### src/rtl/clb_config_ctrl.sv
// clb_config_ctrl: byte-serial configuration loader for the 4-CLB adder fabric.
// Receives a 4-byte frame {HDR, SEL, CEXT, CSUM} over a valid/ready handshake,
// validates it, and commits sel1..sel4 / C_external atomically.
// Optional build macro: CFG_TIMEOUT_EN enables an inter-byte stall timeout.
//
// state | meaning
// ------+-----------------------------------------------------------
// IDLE  | waiting for start, committed outputs held
// HDR   | expecting header byte (HDR_BYTE)
// SEL   | expecting {sel4, sel3, sel2, sel1}
// CEXT  | expecting {7'b0, C_external}
// CSUM  | expecting SEL ^ CEXT, commit on match
// ERR   | one-cycle error state, config_err raised on entry
module clb_config_ctrl #(
  parameter logic [7:0] HDR_BYTE = 8'hA5
`ifdef CFG_TIMEOUT_EN
  , parameter int unsigned TIMEOUT = 16
`endif
) (
  input  logic       CLK,
  input  logic       RST_N,
  input  logic       start,
  input  logic [7:0] cfg_data,
  input  logic       cfg_valid,
  output logic       cfg_ready,
  output logic [1:0] sel1,
  output logic [1:0] sel2,
  output logic [1:0] sel3,
  output logic [1:0] sel4,
  output logic       C_external,
  output logic       busy,
  output logic       config_done,
  output logic       config_err
);

  localparam logic [2:0] IDLE = 3'd0;
  localparam logic [2:0] HDR  = 3'd1;
  localparam logic [2:0] SEL  = 3'd2;
  localparam logic [2:0] CEXT = 3'd3;
  localparam logic [2:0] CSUM = 3'd4;
  localparam logic [2:0] ERR  = 3'd5;

  logic [2:0] state;
  logic [2:0] state_nxt;
  logic       xfer;
  logic       commit;
  logic [7:0] sel_sh;
  logic       cext_sh;
  logic [7:0] csum;
  logic [7:0] sel_q;
  logic       cext_q;

  // reception states own the handshake; IDLE and ERR never accept a byte
  assign busy      = (state == HDR) || (state == SEL) || (state == CEXT) || (state == CSUM);
  assign cfg_ready = busy;
  assign xfer      = cfg_valid && cfg_ready;

  assign sel1       = sel_q[1:0];
  assign sel2       = sel_q[3:2];
  assign sel3       = sel_q[5:4];
  assign sel4       = sel_q[7:6];
  assign C_external = cext_q;

`ifdef CFG_TIMEOUT_EN
  localparam int TW = $clog2(TIMEOUT + 1);
  logic [TW-1:0] tmo_cnt;
  logic          tmo_hit;

  // stall of TIMEOUT consecutive cycles without a transfer aborts the frame
  assign tmo_hit = busy && !xfer && (tmo_cnt == TW'(TIMEOUT - 1));

  // stall counter, cleared on every transfer and whenever not receiving
  always_ff @(posedge CLK or negedge RST_N) begin
    if (!RST_N) begin
      tmo_cnt <= '0;
    end else if (!busy || xfer || tmo_hit) begin
      tmo_cnt <= '0;
    end else begin
      tmo_cnt <= tmo_cnt + TW'(1);
    end
  end
`endif

  // next-state decode and commit qualification
  always_comb begin
    state_nxt = state;
    commit    = 1'b0;
    case (state)
      IDLE: if (start) state_nxt = HDR;
      HDR:  if (xfer) state_nxt = (cfg_data == HDR_BYTE) ? SEL : ERR;
      SEL:  if (xfer) state_nxt = CEXT;
      CEXT: if (xfer) state_nxt = (cfg_data[7:1] != 7'd0) ? ERR : CSUM;
      CSUM: begin
        if (xfer) begin
          if (cfg_data == csum) begin
            state_nxt = IDLE;
            commit    = 1'b1;
          end else begin
            state_nxt = ERR;
          end
        end
      end
      ERR:     state_nxt = IDLE;
      default: state_nxt = IDLE;
    endcase
`ifdef CFG_TIMEOUT_EN
    if (tmo_hit) state_nxt = ERR;
`endif
  end

  // state register
  always_ff @(posedge CLK or negedge RST_N) begin
    if (!RST_N) state <= IDLE;
    else        state <= state_nxt;
  end

  // shadow registers and running checksum, filled as bytes arrive
  always_ff @(posedge CLK or negedge RST_N) begin
    if (!RST_N) begin
      sel_sh  <= 8'd0;
      cext_sh <= 1'b0;
      csum    <= 8'd0;
    end else if (xfer) begin
      if (state == SEL) begin
        sel_sh <= cfg_data;
        csum   <= cfg_data;
      end else if ((state == CEXT) && (cfg_data[7:1] == 7'd0)) begin
        cext_sh <= cfg_data[0];
        csum    <= csum ^ cfg_data;
      end
    end
  end

  // committed outputs change only on a fully validated frame, with the done pulse
  always_ff @(posedge CLK or negedge RST_N) begin
    if (!RST_N) begin
      sel_q       <= 8'd0;
      cext_q      <= 1'b0;
      config_done <= 1'b0;
    end else begin
      config_done <= commit;
      if (commit) begin
        sel_q  <= sel_sh;
        cext_q <= cext_sh;
      end
    end
  end

  // sticky error: set entering ERR, cleared only by an accepted start
  always_ff @(posedge CLK or negedge RST_N) begin
    if (!RST_N) begin
      config_err <= 1'b0;
    end else if ((state == IDLE) && start) begin
      config_err <= 1'b0;
    end else if ((state_nxt == ERR) && (state != ERR)) begin
      config_err <= 1'b1;
    end
  end

endmodule

### config.mk
export PLATFORM = ihp-sg13g2
export DESIGN_NAME = clb_config_ctrl
export DESIGN_NICKNAME = d
export VERILOG_FILES = /design/src/rtl/clb_config_ctrl.sv
export SDC_FILE = /design/constraint.sdc
export NUM_CORES = 1
export LEC_CHECK = 0
export BUFFER_PORTS_ARGS = -buffer_cell sg13g2_buf_2
export CAP_MARGIN = 20
export CORE_ASPECT_RATIO = 1.2
export CORE_MARGIN = 22
export CORE_UTILIZATION = 30
export DETAILED_ROUTE_END_ITERATION = 7
export PLACE_DENSITY_LB_ADDON = 0.05
export SLEW_MARGIN = 20
export SYNTH_ARGS = -nofsm -noshare
export SYNTH_HDL_FRONTEND = slang
export SYNTH_SLANG_ARGS = --single-unit
### constraint.sdc
create_clock -name CLK -period 2.6 [get_ports CLK]
set_input_delay 0.26 -clock CLK [delete_from_list [all_inputs] [get_ports CLK]]
set_output_delay 0.26 -clock CLK [all_outputs]
set_load 0.01 [all_outputs]
==> key figures, run 1 <==
Run status
  – Outcome: finished, final reports clean

STA
  – Worst-margin pin slew: 0.417 ns
  – RSZ-0062 raised after global routing: false
  – # setup viols final: 0
  – Worst hold slack: 0.259 ns
  – Final setup TNS: 0 ns
  – Max Slew Vio Count: 0
  – Clock Skews: 0.00477 ns
  – Max Freq: 585 MHz
  – Tmin final: 1.71 ns
  – Pins over their fanout limit: 0
  – Max_slew headroom: 0.834
  – Period utilisation layout: 0.657
  – Hold Fails Final Rpt: 0

Yosys
  – Synth top area cells: dfrbpq_1 56%, mux2_1 17%, xor2_1 3.7%
  – Synthesized flop and latch total: 31
  – Yosys cell types: 28
  – Post-synth top area share: 0.560
  – Biggest area consumer among synthesized cells: dfrbpq_1
  – Syn_nets: 136
  – YS warnings: 1
  – Avg Cell Area, Syn: 21.9 µm²
  – Post-Syn Area: 2710 µm²
  – Mapped Cells: 124
  – Seq/Total Area, Yosys: 0.560

Job
  – Max-cap violations: 0

Floorplanning
  – Die ar.: 19,400 µm²
  – Row count: 27
  – Initial core utilization: 0.307
  – Core area: 8820 µm²
  – Num ports: 25
  – Die Wd: 131 µm
  – Tap cells: 0
  – Die H: 148 µm

Final layout
  – Non-Filler Instances: 160
  – Area of the multi-input gates: 1060 µm²
  – Commonest non-fill, non-tap cell in the layout: dfrbpq_1
  – Fill count: 589
  – Final net count: 173
  – Area Growth Syn to Fin: 11.4%
  – N_diodes: 0
  – Sequential Area: 1520 µm²
  – Most frequent cells in the layout: 31 x dfrbpq_1, 25 x mux2_1, 24 x buf_2
  – Fraction of layout cells with a size suffix above 1: 0.219
  – Fin area: 3020 µm²

Worst setup path
  – Worst Setup End Kind: register
  – Crit path from: state[1]$_DFF_PN0_
  – Worst R2R Setup Slack: 0.89 ns
  – Reg2reg end: csum[2]$_DFFE_PN0P_
  – Worst Path Required: 2.71 ns
  – Crit Path Class: register to register
  – Worst flop-to-flop path startpoint: state[1]$_DFF_PN0_
  – Reg2Reg Depth: 6
  – CP endpoint: csum[2]$_DFFE_PN0P_
  – Crit start category: register
  – Worst-path fanout max: 8
  – Worst Path Arrival: 1.82 ns

Detailed routing
  – Routed WL: 4.68 mm
  – Wl on Metal2: 2.55 mm
  – DRT Pass-1 Iters: 4
  – DR DRC count: 0
  – WL Metal3: 2.11 mm
  – Initial DRC count: 32
  – Post-DRT Antenna Nets: 0
  – Metal4 WL: 11 µm
  – Vias: 989
  – WL/cell: 29.2 µm
  – Top Layer Used: Metal4
  – Via density: 6.18

Placed design
  – Placed Area: 2880 µm²
  – GPL Wtd Cong: 0.485
  – Post-DP HPWL: 3.63 mm
  – Buffers on Ports: 24
  – Placed cell count: 150

CTS
  – Post-CTS Resized: 0
  – Clock Sinks: 31
  – CTS max path bufs: 2
  – CTS HTree Levels: 3
  – Post-CTS Setup Bufs: 0
  – TritonCTS Buffers: 9
  – Root buffer cell: buf_4
  – Clock-pin transition on the worst setup and hold timing paths: 0.04 ns
  – Clock Latency Late Sink: 0.22 ns
  – Hold buffers post-CTS: 0
  – TritonCTS clock tree: built

Global routing
  – Initial antenna violation count: 0
  – Largest net degree at the start of global routing: 9
  – Grt total ovfl: 0
  – GRT Util Overall: 0.0367
  – Number of global-route vias before repair: 1,128
  – Global-route wire length before repair: 7.26 mm

Pwr
  – P_leak: 373 nW
  – P per Cell Area: 359 nW/µm²
  – Total power: 1.08 mW
  – Worst VDD drop: 1.16 mV

Hold path
  – Hold Path Class: input pin to register
[synth_stat cells, drive strengths merged]
cell type	count
nand4	3
nand3b	1
dfrbpq	31
buf	7
nand2b	1
nand3	3
inv	4
xnor2	2
and3	1
nor3	3
o21ai	2
mux2	25
nor2	7
nand2	4
nor2b	3
a221oi	2
and2	6
nor4	3
xor2	7
a21oi	3
a21o	3
or3	1
a22oi	2
[how the worst min path moves through the flow]
stage	startpoint	end	slack [ns]	cells past startpoint
2_1_floorplan	csum[0]$_DFFE_PN0P_	csum[0]$_DFFE_PN0P_	0.28	2
3_3_place_gp	csum[0]$_DFFE_PN0P_	csum[0]$_DFFE_PN0P_	0.30	2
3_5_place_dp	csum[0]$_DFFE_PN0P_	csum[0]$_DFFE_PN0P_	0.31	2
4_1_cts	cfg_data[6]	sel_sh[6]$_DFFE_PN0P_	0.25	2
5_1_grt	cfg_data[6]	sel_sh[6]$_DFFE_PN0P_	0.24	2
6_report	cfg_data[6]	sel_sh[6]$_DFFE_PN0P_	0.26	2
[flip-flops by register name, summed over array words and instances, names as in the netlist]
register,count
config_done,1
csum,8
state,3
sel_q,8
sel_sh,8
cext_sh,1
C_external,1
config_err,1
[cell families after synthesis]
kind of cell / share of synthesized area
and+or+nand+nor: 0.127
xor gates and xnor gates: 0.0482
muxes: 0.167
DFF: 0.560
buffers and inverters: 0.0482
AOI/OAI and AO/OA: 0.0495
[layout make-up]
type / instances / area share
inverter: 4 / 0.00721
multi-input combinational: 82 / 0.351
timing repair buffer: 33 / 0.0937
clock inverter: 1 / 0.00180
sequential: 31 / 0.503
clock buffer: 9 / 0.0432
[metrics by stage]
| step | setup WS, ns | utilization |
|---|---|---|
| 2_1_floorplan | 1.35 | - |
| 3_3_place_gp | 0.826 | 0.327 |
| 3_5_place_dp | 0.765 | 0.327 |
| 4_1_cts | 0.870 | 0.343 |
| 5_1_grt | 0.741 | 0.343 |
| 6_report | 0.891 | 0.343 |
[layer usage]
| layer | GRT usage | up-vias |
|---|---|---|
| Metal4 | 0 | 0 |
| Metal3 | 0.0597 | 4 |
| Metal1 | - | 532 |
| Metal2 | 0.0911 | 453 |
| Metal5 | 0 | - |
[worst max-delay path: stages, from the launching register on]
cell      delay [ns]
dfrbpq_1        0.19
buf_1           0.17
nor2b_1         0.24
nand3b_1        0.41
nand2_1         0.26
mux2_1          0.21
a21o_1          0.10
[where the power goes]
part / internal, mW / total (mW) / switching, mW
registers: 0.678 / 0.694 / 0.0163
logic: 0.0679 / 0.153 / 0.0850
clock network: 0.127 / 0.237 / 0.109
No activity file was read; power rests on OpenSTA's default activity.
==> run 2: changes to the inputs <==
==> constraint.sdc (replaced) <==
create_clock -name CLK -period 1.4 [get_ports CLK]
set_input_delay 0.14 -clock CLK [delete_from_list [all_inputs] [get_ports CLK]]
set_output_delay 0.14 -clock CLK [all_outputs]
set_load 0.01 [all_outputs]
==> run 2 against run 1 <==
  * Clock power grew 87%
  * Sequential power grew 86%
  * Via count grew 0.30%
  * Worst hold slack lost 0.12 ns
  * Flip-flop and latch count is the same
  * Clock-buffer cell count is the same
  * Utilization grew 0.95 points
  * First-iteration DRC count grew 41%
  * Worst setup slack lost 0.76 ns
  * Power grew 86%
  * Die area is the same
  * Critical path depth is the same
==> key figures, run 2 (synthesized netlist as in run 1, its figures left out) <==
Run status
  – Outcome: finished, final reports clean (unchanged)

CTS
  – Clock-pin transition on the worst setup and hold timing paths: 0.04 ns (about the same)
  – TritonCTS clock tree: built (unchanged)
  – Clock Latency Late Sink: 0.22 ns (about the same)
  – Root buffer cell: buf_4 (unchanged)
  – CTS HTree Levels: 3 (unchanged)
  – CTS max path bufs: 2 (unchanged)
  – Clock Sinks: 31 (unchanged)
  – TritonCTS Buffers: 9 (unchanged)

Placed design
  – Buffers on Ports: 24 (unchanged)
  – Placed Area: 2940 µm² (was 2880 µm²)
  – GPL Wtd Cong: 0.485 (about the same)
  – Post-DP HPWL: 3.78 mm (was 3.63 mm)

Final layout
  – Area Growth Syn to Fin: 14.5% (was 11.4%)
  – Commonest non-fill, non-tap cell in the layout: dfrbpq_1 (unchanged)
  – Largest registers: csum x8, sel_q x8, sel_sh x8 (unchanged)
  – Fill count: 574 (was 589)
  – Final net count: 182 (was 173)
  – N_diodes: 0 (unchanged)
  – Fraction of layout cells with a size suffix above 1: 0.219 (about the same)
  – Most frequent cells in the layout: 31 x dfrbpq_1, 25 x mux2_1, 24 x buf_2 (unchanged)
  – Fin area: 3100 µm² (was 3020 µm²)
  – Utilization after layout: 0.352 (was 0.343)

STA
  – # setup viols final: 0 (unchanged)
  – Final setup TNS: 0 ns (unchanged)
  – Max Freq: 788 MHz (was 585 MHz)
  – RSZ-0062 raised after global routing: false (unchanged)
  – Max_slew headroom: 0.904 (was 0.834)
  – Period utilisation layout: 0.906 (was 0.657)
  – Worst hold slack: 0.137 ns (was 0.259 ns)
  – Clock Skews: 0.00477 ns (about the same)
  – Max Slew Vio Count: 0 (unchanged)
  – Pins over their fanout limit: 0 (unchanged)
  – Tmin final: 1.27 ns (was 1.71 ns)
  – Worst-margin pin slew: 0.240 ns (was 0.417 ns)
  – Hold Fails Final Rpt: 0 (unchanged)

Worst setup path
  – Worst R2R Setup Slack: 0.13 ns (was 0.89 ns)
  – Reg2reg end: C_external$_DFFE_PN0P_ (was csum[2]$_DFFE_PN0P_)
  – Worst Path Required: 1.50 ns (was 2.71 ns)
  – Crit start category: register (unchanged)
  – Crit path from: csum[2]$_DFFE_PN0P_ (was state[1]$_DFF_PN0_)
  – Worst Setup End Kind: register (unchanged)
  – Worst flop-to-flop path startpoint: csum[2]$_DFFE_PN0P_ (was state[1]$_DFF_PN0_)
  – CP endpoint: C_external$_DFFE_PN0P_ (was csum[2]$_DFFE_PN0P_)
  – Reg2Reg Depth: 6 (unchanged)
  – Worst-path fanout max: 8 (unchanged)
  – Crit Path Class: register to register (unchanged)
  – Worst Path Arrival: 1.37 ns (was 1.82 ns)

Floorplanning
  – Core area: 8820 µm² (unchanged)
  – Row count: 27 (unchanged)
  – Die H: 148 µm (unchanged)
  – Initial core utilization: 0.307 (unchanged)
  – Num ports: 25 (unchanged)
  – Die ar.: 19,400 µm² (unchanged)
  – Die Wd: 131 µm (unchanged)
  – Tap cells: 0 (unchanged)

Detailed routing
  – Via density: 5.87 (was 6.18)
  – Metal4 WL: 42 µm (was 11 µm)
  – WL Metal3: 2.13 mm (was 2.11 mm)
  – DR DRC count: 0 (unchanged)
  – Post-DRT Antenna Nets: 0 (unchanged)
  – Routed WL: 4.86 mm (was 4.68 mm)
  – Wl on Metal2: 2.68 mm (was 2.55 mm)
  – DRT Pass-1 Iters: 4 (unchanged)
  – Vias: 992 (was 989)
  – Initial DRC count: 45 (was 32)
  – WL/cell: 28.7 µm (was 29.2 µm)

Global routing
  – GR peak layer: Metal2 (unchanged)
  – Metal3 Usage GRT: 0.0613 (was 0.0597)
  – Grt total ovfl: 0 (unchanged)
  – Initial antenna violation count: 0 (unchanged)
  – GRT Util Overall: 0.0389 (was 0.0367)
  – Metal4 Track Usage GR: 0 (unchanged)
  – Largest net degree at the start of global routing: 9 (unchanged)
  – Metal2 usage: 0.0992 (was 0.0911)
  – Global-route wire length before repair: 7.75 mm (was 7.26 mm)
  – Number of global-route vias before repair: 1,146 (was 1,128)

Job
  – Max-cap violations: 0 (unchanged)

Pwr
  – P per Cell Area: 651 nW/µm² (was 359 nW/µm²)
  – Worst VDD drop: 2.00 mV (was 1.16 mV)
  – P_leak: 370 nW (was 373 nW)
  – Total power: 2.02 mW (was 1.08 mW)

Hold path
  – Hold Path Class: input pin to register (unchanged)
run 2: cell types whose count changed in the layout (fill, tap and decap cells not counted):
cell    delta
nor4_2     +1
buf_1      +8
nor4_1     -1
buf_4      +1
run 2: worst min path at each step:
stage	start	to	slack, ns	cells after the start
global route	cfg_data[4]	sel_sh[4]$_DFFE_PN0P_	0.12	2
finish	cfg_data[1]	sel_sh[1]$_DFFE_PN0P_	0.14	3
CTS	cfg_data[1]	sel_sh[1]$_DFFE_PN0P_	0.13	3
floorplan	RST_N	C_external$_DFFE_PN0P_	0.24	0
detailed placement	state[2]$_DFF_PN0_	state[1]$_DFF_PN0_	0.29	1
global placement	state[2]$_DFF_PN0_	state[1]$_DFF_PN0_	0.29	1
run 2: repair_timing:
action / CTS / global route
setup buffers: 0 / 1
gates resized for setup: 0 / 2
hold buffers: 0 / 0
setup endpoints to repair: 0 / 10
run 2: critical path: stages, from the launching register on:
cell,delay (ns)
dfrbpq_1,0.20
xor2_1,0.12
nor4_2,0.16
nand4_1,0.18
nor4_2,0.15
buf_4,0.18
mux2_1,0.17
run 2: metrics by stage:
step           setup WS, ns  std cells
2_1_floorplan         0.165        124
5_1_grt              0.0135        169
4_1_cts              0.0192        168
6_report              0.131        169
3_5_place_dp       -0.00728        158
3_3_place_gp         0.0436        158
run 2: routing by layer:
| metal | part of all wire | vias to the layer above |
|---|---|---|
| Metal5 | 0 | - |
| Metal3 | 0.44 | 7 |
| Metal4 | 0.0086 | 0 |
| Metal1 | - | 554 |
| Metal2 | 0.55 | 431 |
run 2: area by class of cell:
cell class | instances | area, µm² | share of cell area
timing repair buffer | 42 | 356 | 0.115
multi-input combinational | 82 | 1070 | 0.345
clock inverter | 1 | 5.44 | 0.00175
sequential | 31 | 1520 | 0.489
inverter | 4 | 21.8 | 0.00701
clock buffer | 9 | 131 | 0.0421
run 2: power by group:
group	total, mW	switching (mW)	internal [mW]
clock network	0.443	0.206	0.236
registers	1.29	0.0289	1.26
logic	0.291	0.156	0.135
==> run 3: changes to the inputs <==
--- a/config.mk
+++ b/config.mk
@@ -9,7 +9,7 @@
 export CAP_MARGIN = 20
 export CORE_ASPECT_RATIO = 1.2
 export CORE_MARGIN = 22
-export CORE_UTILIZATION = 30
+export CORE_UTILIZATION = 40
 export DETAILED_ROUTE_END_ITERATION = 7
 export PLACE_DENSITY_LB_ADDON = 0.05
 export SLEW_MARGIN = 20
==> run 3 against run 2 <==
  * Worst hold slack worse by 0.019 ns
  * Global-route usage up 0.46 points
  * Cell area up 0.64%
  * Worst setup slack got worse by 0.042 ns
  * Critical path depth is the same
  * Largest cell class unchanged
  * Highest routed layer unchanged
==> key figures, run 3 (synthesized netlist as in run 1, its figures left out) <==
Placed design
  – Buffers on Ports: 24 (unchanged)
  – GPL Wtd Cong: 0.482 (was 0.485)
  – Placed cell count: 156 (was 158)
  – Post-DP HPWL: 3.54 mm (was 3.78 mm)
  – Pre-CTS setup slack: -0.0377 ns (was -0.00728 ns)

CTS
  – Clock Latency Late Sink: 0.22 ns (about the same)
  – CTS HTree Levels: 3 (unchanged)
  – Root buffer cell: buf_4 (unchanged)
  – TritonCTS Buffers: 9 (unchanged)
  – Clock-pin transition on the worst setup and hold timing paths: 0.04 ns (about the same)
  – TritonCTS clock tree: built (unchanged)
  – Hold buffers post-CTS: 0 (unchanged)
  – CTS max path bufs: 2 (unchanged)
  – Clock Sinks: 31 (unchanged)

Worst setup path
  – Crit path from: csum[6]$_DFFE_PN0P_ (was csum[2]$_DFFE_PN0P_)
  – CP endpoint: sel_q[4]$_DFFE_PN0P_ (was C_external$_DFFE_PN0P_)
  – Worst Path Required: 1.51 ns (was 1.50 ns)
  – Worst path depth: 6 (unchanged)
  – Crit Path Class: register to register (unchanged)
  – CP max stage delay: 0.22 ns (was 0.20 ns)
  – Most frequent CP cell: nor4_2 (unchanged)
  – Worst Setup End Kind: register (unchanged)
  – Worst flop-to-flop path startpoint: csum[6]$_DFFE_PN0P_ (was csum[2]$_DFFE_PN0P_)
  – Reg2reg end: sel_q[4]$_DFFE_PN0P_ (was C_external$_DFFE_PN0P_)
  – Crit path max-delay family: simple AND/OR/NAND/NOR gates (unchanged)
  – Worst-path fanout max: 7 (was 8)
  – Reg2Reg Depth: 6 (unchanged)
  – WP buf/inv: 1 (unchanged)
  – Worst R2R Setup Slack: 0.09 ns (was 0.13 ns)
  – Crit start category: register (unchanged)
  – Worst Path Arrival: 1.42 ns (was 1.37 ns)
  – CP max stage cell: nor4_2 (was dfrbpq_1)
  – CP Cell Sequence: xor2_1, nor4_2, nand4_1, nor4_2, buf_4, mux2_1 (unchanged)

Detailed routing
  – Top Layer Used: Metal4 (unchanged)
  – Vias: 1,032 (was 992)
  – DRT Pass-1 Iters: 4 (unchanged)
  – WL Metal3: 2.10 mm (was 2.13 mm)
  – Post-DRT Antenna Nets: 0 (unchanged)
  – Routed WL: 4.63 mm (was 4.86 mm)
  – Initial DRC count: 70 (was 45)
  – Via density: 6.11 (was 5.87)
  – Metal4 WL: 43 µm (was 42 µm)
  – WL/cell: 27.4 µm (was 28.7 µm)
  – DR DRC count: 0 (unchanged)
  – Wl on Metal2: 2.49 mm (was 2.68 mm)

Final layout
  – Area Growth Syn to Fin: 15.3% (was 14.5%)
  – N_diodes: 0 (unchanged)
  – Non-Filler Instances: 169 (unchanged)
  – Final net count: 182 (unchanged)
  – Most frequent cells in the layout: 28 x dfrbpq_1, 25 x mux2_1, 24 x buf_2 (was 31 x dfrbpq_1, 25 x mux2_1, 24 x buf_2)
  – Fraction of layout cells with a size suffix above 1: 0.249 (was 0.219)
  – Commonest non-fill, non-tap cell in the layout: dfrbpq_1 (unchanged)
  – Largest registers: csum x8, sel_q x8, sel_sh x8 (unchanged)

STA
  – # setup viols final: 0 (unchanged)
  – Pins over their fanout limit: 0 (unchanged)
  – Clock Skews: 0.00507 ns (was 0.00477 ns)
  – Worst-margin pin slew: 0.270 ns (was 0.240 ns)
  – Max Freq: 762 MHz (was 788 MHz)
  – Setup ws final: 0.0884 ns (was 0.131 ns)
  – Max_slew headroom: 0.892 (was 0.904)
  – Hold Fails Final Rpt: 0 (unchanged)
  – Max Slew Vio Count: 0 (unchanged)
  – Tmin final: 1.31 ns (was 1.27 ns)
  – Period utilisation layout: 0.937 (was 0.906)
  – RSZ-0062 raised after global routing: false (unchanged)
  – Final setup TNS: 0 ns (unchanged)

Pwr
  – P per Cell Area: 652 nW/µm² (was 651 nW/µm²)
  – P_leak: 226 nW (was 370 nW)
  – Worst VDD drop: 4.44 mV (was 2.00 mV)

Global routing
  – Global-route wire length before repair: 7.14 mm (was 7.75 mm)
  – GRT Util Overall: 0.0435 (was 0.0389)
  – Grt total ovfl: 0 (unchanged)
  – Largest net degree at the start of global routing: 9 (unchanged)
  – Initial antenna violation count: 0 (unchanged)
  – Number of global-route vias before repair: 1,115 (was 1,146)

Job
  – Max-cap violations: 0 (unchanged)

Floorplanning
  – Die ar.: 16,000 µm² (was 19,400 µm²)
  – Die Wd: 119 µm (was 131 µm)
  – Tap cells: 0 (unchanged)
  – Initial core utilization: 0.416 (was 0.307)
  – Row count: 23 (was 27)
  – Die H: 134 µm (was 148 µm)
  – Num ports: 25 (unchanged)
  – Core area: 6510 µm² (was 8820 µm²)

Run status
  – Outcome: finished, final reports clean (unchanged)

Hold path
  – Hold Path Class: input pin to asynchronous set/reset pin (was input pin to register)
[run 3: metrics by stage]
stage	area [µm²]	power [mW]	util	hold slack, ns
after global routing	3120	2.13	0.480	0.107
after detailed placement	2940	1.59	0.451	0.279
after global placement	2940	1.59	0.451	0.276
after floorplan	2710	1.48	-	0.237
final	3120	2.04	0.480	0.118
after CTS	3070	2.03	0.472	0.120
[run 3: layout make-up]
class / count / area [µm²]
fillers: 379 / 3390
repair buffers: 42 / 363
inverters: 4 / 21.8
clock inverters: 1 / 5.44
multi-input cells: 82 / 1080
flip-flops and latches: 31 / 1520
clock buffers: 9 / 131
[run 3: worst min-delay path by stage]
stage	from	to	slack, ns	cells past startpoint
5_1_grt	RST_N	config_err$_DFFE_PN0P_	0.11	1
3_5_place_dp	state[2]$_DFF_PN0_	state[1]$_DFF_PN0_	0.28	1
2_1_floorplan	RST_N	C_external$_DFFE_PN0P_	0.24	0
6_report	RST_N	config_err$_DFFE_PN0P_	0.12	1
3_3_place_gp	state[2]$_DFF_PN0_	state[1]$_DFF_PN0_	0.28	1
4_1_cts	RST_N	config_err$_DFFE_PN0P_	0.12	1
[run 3: what timing repair did]
item	CTS	global route
setup endpoints to repair	0	9
setup buffers	0	3
gates resized for setup	0	6
[run 3: where the power goes]
| group | internal, mW | total, mW | switching [mW] |
|---|---|---|---|
| Clock | 0.236 | 0.445 | 0.208 |
| Sequential | 1.26 | 1.28 | 0.0235 |
| Combinational | 0.142 | 0.309 | 0.168 |
| Total | 1.64 | 2.04 | 0.399 |
[run 3: per-layer routing]
layer,vias up,GRT usage
Metal5,-,0
Metal4,0,0
Metal3,10,0.0687
Metal2,471,0.111
Metal1,551,-
